<file path="config.mk">
export PLATFORM = ihp-sg13g2
export DESIGN_NAME = conv_pool2
export DESIGN_NICKNAME = d
export VERILOG_FILES = /design/src/rtl/conv_pool2.sv
export SDC_FILE = /design/constraint.sdc
export NUM_CORES = 1
export LEC_CHECK = 0
export ABC_AREA = 0
export BUFFER_PORTS_ARGS = -buffer_cell sg13g2_buf_2
export CORE_MARGIN = 20
export CORE_UTILIZATION = 47
export DETAILED_ROUTE_END_ITERATION = 10
export MAX_ROUTING_LAYER = Metal4
export PLACE_DENSITY_LB_ADDON = 0.15
export SYNTH_ARGS = -nofsm -noshare
export SYNTH_HDL_FRONTEND = slang
export SYNTH_SLANG_ARGS = --single-unit
export TNS_END_PERCENT = 20
</file>
<file path="constraint.sdc">
create_clock -name clk -period 3.6 [get_ports clk]
set_clock_uncertainty 0.2 [all_clocks]
set_input_delay 0.18 -clock clk [delete_from_list [all_inputs] [get_ports clk]]
set_output_delay 0.18 -clock clk [all_outputs]
set_load 0.02 [all_outputs]
</file>
<file path="src/rtl/conv_pool2.sv">
// 2x2 stride-2 signed max-pool over a raster stream with optional ReLU; odd trailing row/col dropped.
// Latency 1 beat-to-output; IN_TREADY drops only while a pooled result is stalled on the output.
module conv_pool2 #(
  parameter int OUTW = 28,
  parameter int MAXR = 9,
  parameter int MAXC = 8
) (
  input  logic                          clk,
  input  logic                          reset,
  input  logic [$clog2(MAXR+1)-1:0]     cfg_rows,
  input  logic [$clog2(MAXC+1)-1:0]     cfg_cols,
  input  logic                          cfg_relu,
  input  logic signed [OUTW-1:0]        IN_TDATA,
  input  logic                          IN_TVALID,
  output logic                          IN_TREADY,
  output logic signed [OUTW-1:0]        OUT_TDATA,
  output logic                          OUT_TVALID,
  input  logic                          OUT_TREADY,
  output logic                          busy,
  output logic                          frame_done
);
  localparam int RW  = $clog2(MAXR+1);
  localparam int CW  = $clog2(MAXC+1);
  localparam int LBD = (MAXC + 1) / 2;
  localparam int LIW = (LBD > 1) ? $clog2(LBD) : 1;

  typedef enum logic {IDLE, RUN} state_t;

  state_t                 state_q, state_d;
  logic [RW-1:0]          row_q, row_d, rows_q, rows_d;
  logic [CW-1:0]          col_q, col_d, cols_q, cols_d;
  logic                   relu_q, relu_d;
  logic signed [OUTW-1:0] hold_q, hold_d;
  logic signed [OUTW-1:0] out_dat_q, out_dat_d;
  logic                   out_vld_q, out_vld_d;
  logic                   done_q, done_d;
  logic signed [OUTW-1:0] lb_q [LBD];

  logic                   accept;
  logic [RW-1:0]          rows_eff;
  logic [CW-1:0]          cols_eff;
  logic                   relu_eff;
  logic signed [OUTW-1:0] v, h, lb_rd;
  logic [LIW-1:0]         lb_idx;
  logic                   lb_we;
  logic                   last_col, last_row;

  function automatic logic [RW-1:0] clamp_rows(input logic [RW-1:0] x);
    if (x == '0) return RW'(1);
    if (x > RW'(MAXR)) return RW'(MAXR);
    return x;
  endfunction

  function automatic logic [CW-1:0] clamp_cols(input logic [CW-1:0] x);
    if (x == '0) return CW'(1);
    if (x > CW'(MAXC)) return CW'(MAXC);
    return x;
  endfunction

  assign IN_TREADY  = !out_vld_q || OUT_TREADY;
  assign accept     = IN_TVALID && IN_TREADY;
  assign OUT_TDATA  = out_dat_q;
  assign OUT_TVALID = out_vld_q;
  assign busy       = (state_q == RUN);
  assign frame_done = done_q;

  // In IDLE the beat being accepted is the first of a frame, so it uses live config.
  always_comb begin
    rows_eff = (state_q == IDLE) ? clamp_rows(cfg_rows) : rows_q;
    cols_eff = (state_q == IDLE) ? clamp_cols(cfg_cols) : cols_q;
    relu_eff = (state_q == IDLE) ? cfg_relu : relu_q;
    v        = (relu_eff && IN_TDATA[OUTW-1]) ? '0 : IN_TDATA;
    h        = (hold_q > v) ? hold_q : v;
    lb_idx   = LIW'(col_q >> 1);
    lb_rd    = lb_q[lb_idx];
    last_col = (col_q == cols_eff - CW'(1));
    last_row = (row_q == rows_eff - RW'(1));
  end

  always_comb begin
    state_d   = state_q;
    row_d     = row_q;
    col_d     = col_q;
    rows_d    = rows_q;
    cols_d    = cols_q;
    relu_d    = relu_q;
    hold_d    = hold_q;
    out_dat_d = out_dat_q;
    out_vld_d = out_vld_q && !OUT_TREADY;
    done_d    = accept && last_col && last_row;
    lb_we     = 1'b0;
    if (accept) begin
      if (state_q == IDLE) begin
        rows_d = rows_eff;
        cols_d = cols_eff;
        relu_d = relu_eff;
      end
      if (!col_q[0]) begin
        hold_d = v;
      end else if (!row_q[0]) begin
        lb_we = 1'b1;
      end else begin
        out_vld_d = 1'b1;
        out_dat_d = (lb_rd > h) ? lb_rd : h;
      end
      if (last_col) begin
        col_d = '0;
        row_d = last_row ? '0 : row_q + RW'(1);
      end else begin
        col_d = col_q + CW'(1);
      end
      case (state_q)
        IDLE:    if (!(last_col && last_row)) state_d = RUN;
        RUN:     if (last_col && last_row) state_d = IDLE;
        default: state_d = IDLE;
      endcase
    end
  end

  always_ff @(posedge clk or negedge reset) begin
    if (!reset) begin
      state_q   <= IDLE;
      row_q     <= '0;
      col_q     <= '0;
      rows_q    <= '0;
      cols_q    <= '0;
      relu_q    <= 1'b0;
      hold_q    <= '0;
      out_dat_q <= '0;
      out_vld_q <= 1'b0;
      done_q    <= 1'b0;
    end else begin
      state_q   <= state_d;
      row_q     <= row_d;
      col_q     <= col_d;
      rows_q    <= rows_d;
      cols_q    <= cols_d;
      relu_q    <= relu_d;
      hold_q    <= hold_d;
      out_dat_q <= out_dat_d;
      out_vld_q <= out_vld_d;
      done_q    <= done_d;
    end
  end

  // Each entry is written on an even row before any odd-row read, so no reset is needed.
  always_ff @(posedge clk) begin
    if (lb_we) lb_q[lb_idx] <= h;
  end
endmodule
</file>
# After elaboration in Yosys (flattened, before gate mapping)

Memory sizes are Yosys's and may differ from the RTL's.
Index checks and enable logic that the tools add are counted.

Flip-flop bits (word level): 76
RAM bits: 112
Bits of input ports: 41
Output and inout port bits: 32
Word-level logic and storage cells: 69
Memories kept: 1

Add/subtract/negate cells: 4
Order comparisons: 4
Equality and inequality tests: 2
Multiplexer cells: 31
Bitwise operators: 2
Reductions and logical operators: 15

Memory list:

| name | words | bits a word | rd ports | clocked after Yosys merged registers in | wr ports | line | RTL |
|---|---|---|---|---|---|---|---|
| lb_q | 4     | 28          | 1        | 0                                       | 1        | 37   | `logic signed [OUTW-1:0] lb_q [LBD];` |

Operators with widths:

| operator                                                            | count |
|---|---|
| 28-bit 2-to-1 mux                                                   | 3 |
| 28-bit greater-than comparator                                      | 2 |
| 4-bit 2-to-1 mux                                                    | 12 |
| 1-bit 2-to-1 mux                                                    | 16 |
| 4-bit by 1-bit adder with 4-bit output (second input constant)      | 2 |
| 4-bit equality test                                                 | 2 |
| 4-bit greater-than comparator (second input constant)               | 2 |
| 4-bit logical NOT                                                   | 2 |
| 4-bit by 1-bit subtractor with 4-bit output (second input constant) | 2 |
| 1-bit logical AND                                                   | 6 |
| 2-bit AND reduction                                                 | 3 |
| 3-bit AND reduction                                                 | 1 |
| 1-bit logical NOT                                                   | 2 |
| 1-bit inverter                                                      | 2 |
| 1-bit logical OR                                                    | 1 |

# Longest topological paths before layout

Word-level depth: 10
Depth in mapped cells: 23

# Worst setup path after synthesis

OpenSTA, ideal clock, no wires.

Kind: flip-flop to flip-flop
Start point: register state_q (netlist: busy)
End point: register out_dat_q[0] (netlist: OUT_TDATA[0])
Arrival time: 2.583 ns
Data required time: 3.272 ns
Setup slack: 0.689 ns
Cell stages (with the launch flop): 22
Buffers on the path: 7
Cells stage by stage: dfrbpq_1 > buf_8 > mux2_1 > buf_4 > and2_2 > buf_8 > or4_1 > a22oi_1 > nand4_1 > or3_1 > buf_2 > and3_1 > a221oi_1 > buf_2 > xnor2_1 > nor4_2 > and4_1 > buf_8 > or3_1 > buf_8 > o21ai_1 > a22oi_1

Longest elaborated chain between the ends: 7

Ends and longest elaborated chain:

| what                           | line | RTL |
|---|---|---|
| start, declared                | 29   | `state_t state_q, state_d;` |
| start signal, assigned         | 133  | `state_q <= state_d;` |
| 1-bit 2-to-1 mux (*)           | 71   | `relu_eff = (state_q == IDLE) ? cfg_relu : relu_q;` |
| 1-bit logical AND (*)          | 72   | `v = (relu_eff && IN_TDATA[OUTW-1]) ? '0 : IN_TDATA;` |
| 28-bit 2-to-1 mux (*)          | 72   |  |
| 28-bit greater-than comparator | 73   | `h = (hold_q > v) ? hold_q : v;` |
| 28-bit 2-to-1 mux (*)          | 73   |  |
| 28-bit greater-than comparator | 104  | `out_dat_d = (lb_rd > h) ? lb_rd : h;` |
| 28-bit 2-to-1 mux (*)          | 104  |  |
| end signal, assigned           | 140  | `out_dat_q <= out_dat_d;` |
| end, declared                  | 34   | `logic signed [OUTW-1:0] out_dat_q, out_dat_d;` |

Every way passes the cells marked *; elsewhere a longest branch is shown, timed or not.
A chain may end at the register's enable or synchronous reset.

# Worst setup path in the final report

Start point: input port cfg_relu
End point: register out_dat_q[25] (netlist: OUT_TDATA[25])

Longest elaborated chain between the ends: 7

Ends and longest elaborated chain:

| what                           | line | RTL |
|---|---|---|
| start, declared                | 12   | `input logic cfg_relu,` |
| 1-bit 2-to-1 mux (*)           | 71   |  |
| 1-bit logical AND (*)          | 72   |  |
| 28-bit 2-to-1 mux (*)          | 72   |  |
| 28-bit greater-than comparator | 73   |  |
| 28-bit 2-to-1 mux (*)          | 73   |  |
| 28-bit greater-than comparator | 104  |  |
| 28-bit 2-to-1 mux (*)          | 104  |  |

Marks and branches as above.

==> flow_summary.rst <==
.. list-table::
   :header-rows: 1

   * - Metric
     - Value
   * - Status
     - finished, violations left
   * - Violations in the final reports
     - fanout limit
   * - NumNets Final
     - 1805
   * - Fraction of final layout cells with drive strength greater than 1
     - 8.890%
   * - Die Y-Extent
     - 255.1 µm
   * - Global-route wire length before repair
     - 74620 µm
   * - Post-Route WL
     - 48230 µm
   * - Sequential-to-total area share from yosys stat
     - 42.36%
   * - Library cell with the highest instance count after synthesis
     - a21oi_1
   * - Pins over their fanout limit
     - 1
   * - Clock Tree Buf Depth
     - 3
   * - Maximum fanout along the worst path
     - 8
   * - Starting utilization of the core area
     - 47.88%
   * - Area of the die
     - 0.06508 mm²
   * - Vias
     - 11050
   * - Most used flip-flop cell after synthesis
     - dfrbpq_1
   * - Area Overhead vs Synth
     - 16.72%
   * - Netlist area before placement
     - 0.02175 mm²
   * - Cell types with the highest counts after synthesis
     - a21oi_1, dfrbpq_1, nor2_1
   * - Worst R2R Path Depth
     - 19
   * - Detailed-route DRC error count
     - 0
   * - Start-to-end type of the worst setup path
     - input port to flop
   * - RSZ-0062 raised after global routing
     - no
   * - Clock tree from TritonCTS
     - done
   * - CP required
     - 3.64 ns
   * - Kind of end point of the critical path
     - flop
   * - HPWL reported at the end of detailed placement
     - 38380 µm
   * - Number of routed nets with antenna violations
     - 0
   * - Post-synth cell types
     - 37
   * - Detailed-route vias per instance
     - 6.255
   * - Accumulated negative setup slack
     - 0 ns
   * - Worst hold start
     - IN_TDATA[16]
   * - Clock transition time at the flip-flop clock pins of the worst setup and hold paths
     - 0.03 ns
   * - Startpoint of the worst setup timing path
     - cfg_relu
   * - Count of standard-cell rows
     - 56
   * - Arrival @ worst endpoint
     - 3.40 ns
   * - Grt ovf
     - 0
   * - Buffers added on ports
     - 72
   * - Hold Path Class
     - input port to flop
   * - Yosys Warn Count
     - 1
   * - Antenna diode count
     - 0
   * - Core ar.
     - 0.04542 mm²
   * - Most area-hungry cell type in the Yosys netlist
     - dfrbpq_1
   * - Period utilisation layout
     - 93.11%
   * - Biggest area contributors in the synthesized netlist
     - dfrbpq_1, a21oi_1, nor2_1
   * - Final weighted congestion of routability-driven global placement
     - 0.5895
   * - Final hold vios
     - 0
   * - Worst-case headroom to the max-slew limit
     - 73.87%
   * - Final setup viols
     - 0
   * - Clock root cell
     - buf_8
   * - Sinks on Clock Net
     - 188
   * - Max Transition Viols Final
     - 0
   * - H-tree depth
     - 5
   * - Avg Cell Area, Syn
     - 14.76 µm²
   * - Area share of the leading cell type in the synthesized netlist
     - 42.36%
   * - Cell count after synthesis
     - 1473
   * - Number of optimization iterations in the first detailed-route pass
     - 5
   * - Die W
     - 255.1 µm
   * - Post-synthesis sequential element count
     - 188
   * - Startpoint types
     - input port
   * - Antenna violations before repair
     - 0
   * - Number of global-route vias before repair
     - 11130
   * - Worst Tran Pin Value
     - 0.6552 ns
   * - Per-cell routed wire length
     - 27.31 µm
   * - Maximum Capacitance Violations
     - 0
   * - Final critical-path required period
     - 3.352 ns
   * - Insertion delay of the later-clocked pin in the worst-skew pair
     - 0.38 ns
   * - Detailed Route Iter0 Violations
     - 558
   * - Total CTS buffers
     - 49
   * - # Taps
     - 0
   * - Number of top-level pins
     - 73
   * - Critical register-to-register path startpoint
     - busy$_DFFE_PN0P_
   * - Global routing usage summed across all routing layers
     - 13.44%
   * - Achievable Freq
     - 298.3 MHz
   * - Cells on Worst Hold Path
     - 4
   * - Pin count of the biggest net entering global routing
     - 17
## through the flow
stage | utilization [%] | hold WS [ns] | instances | cell area (µm²) | setup slack, ns
floorplan | - | 0.06268 | 1584 | 22550 | 0.6889
global placement | 50.84 | 0.07395 | 1667 | 23090 | 0.1390
detailed placement | 50.84 | 0.07879 | 1667 | 23090 | 0.1255
CTS | 55.75 | 0.02687 | 1763 | 25320 | 0.1370
global route | 55.88 | 0.06433 | 1766 | 25380 | 0.007373
finish | 55.88 | 0.05313 | 1766 | 25380 | 0.2479
## final cells by class
cell class / count / area, µm²
clock buffer: 49 / 1504
fill: 2552 / 20040
timing repair buffer: 276 / 2636
clock inverter: 4 / 21.77
multi-input combinational: 1047 / 10710
inverter: 90 / 489.9
tie: 112 / 812.9
sequential: 188 / 9210
## sequential cells by signal, indices dropped and copies added, names as in the netlist
register	count
lb_q	112
OUT_TDATA	28
hold_q	28
col_q	4
cols_q	4
row_q	4
rows_q	4
OUT_TVALID	1
busy	1
frame_done	1
relu_q	1
## worst max-delay path, stage by stage
cell and delay [ns]:
dlygate4sd3_1 0.36, buf_2 0.09, mux2_1 0.17, buf_1 0.17
buf_1 0.12, a21o_1 0.17, a22oi_1 0.14, nand3_1 0.16
o21ai_1 0.21, a21oi_2 0.12, buf_1 0.14, buf_1 0.14
nor3_2 0.12, or3_1 0.14, nand4_1 0.15, a221oi_1 0.21
o21ai_1 0.13, buf_8 0.11, buf_1 0.14, a21o_1 0.14
a22oi_1 0.08
## routing by layer
metal   routed length [µm]  vias to the layer above  track usage (%)
Metal1                   -                     5726                -
Metal2               22720                     5014            21.98
Metal3               23480                      307            17.15
Metal4                2029                        0           0.1669
Metal5                   0                        -                -
## kinds of logic (layout without fill, tap and decap cells)
family | count (synthesis) | count (layout) | synth area share (%)
and+or+nand+nor | 528 | 528 | 20.74
AOI/OAI and AO/OA | 440 | 440 | 19.99
DFF | 188 | 188 | 42.36
buffers and inverters | 237 | 419 | 8.436
xor gates and xnor gates | 27 | 27 | 1.802
muxes | 52 | 52 | 6.634
other | 1 | 112 | 0.03338
## cell usage in the layout (no fill, tap or decap), types with 12 or more instances in the layout
cell type and instances:
a21o_1 40, a21oi_1 197, a221oi_1 16, a22oi_1 64, and2_1 21, buf_1 139
buf_16 16, buf_2 89, buf_8 38, dfrbpq_1 188, dlygate4sd3_1 43, inv_1 94
mux2_1 27, mux4_1 25, nand2_1 118, nand2b_1 41, nand3_1 25, nand4_1 12
nor2_1 176, nor2b_1 26, nor3_1 36, nor4_1 26, o21ai_1 120, tiehi 112
xnor2_1 25
## final timing paths
path	end	slack, ns
max	OUT_TDATA[25]$_DFFE_PN0P_	0.25
min	hold_q[16]$_DFFE_PN0P_	0.05
max reg2reg	OUT_TDATA[25]$_DFFE_PN0P_	0.27
min reg2reg	cols_q[3]$_DFFE_PN0P_	0.09
max in group asynchronous	OUT_TVALID$_DFF_PN0_	2.17
min in group asynchronous	hold_q[3]$_DFFE_PN0P_	0.19
## timing repair
item	in CTS	in global routing
hold buffers	43	0
setup buffers	0	3
setup endpoints to repair	0	27
endpoints found under the hold margin	41	0
gates resized for setup	0	10
Power is not shown: default switching activity piles up to over one toggle a cycle in this logic, so the estimate is an artifact.
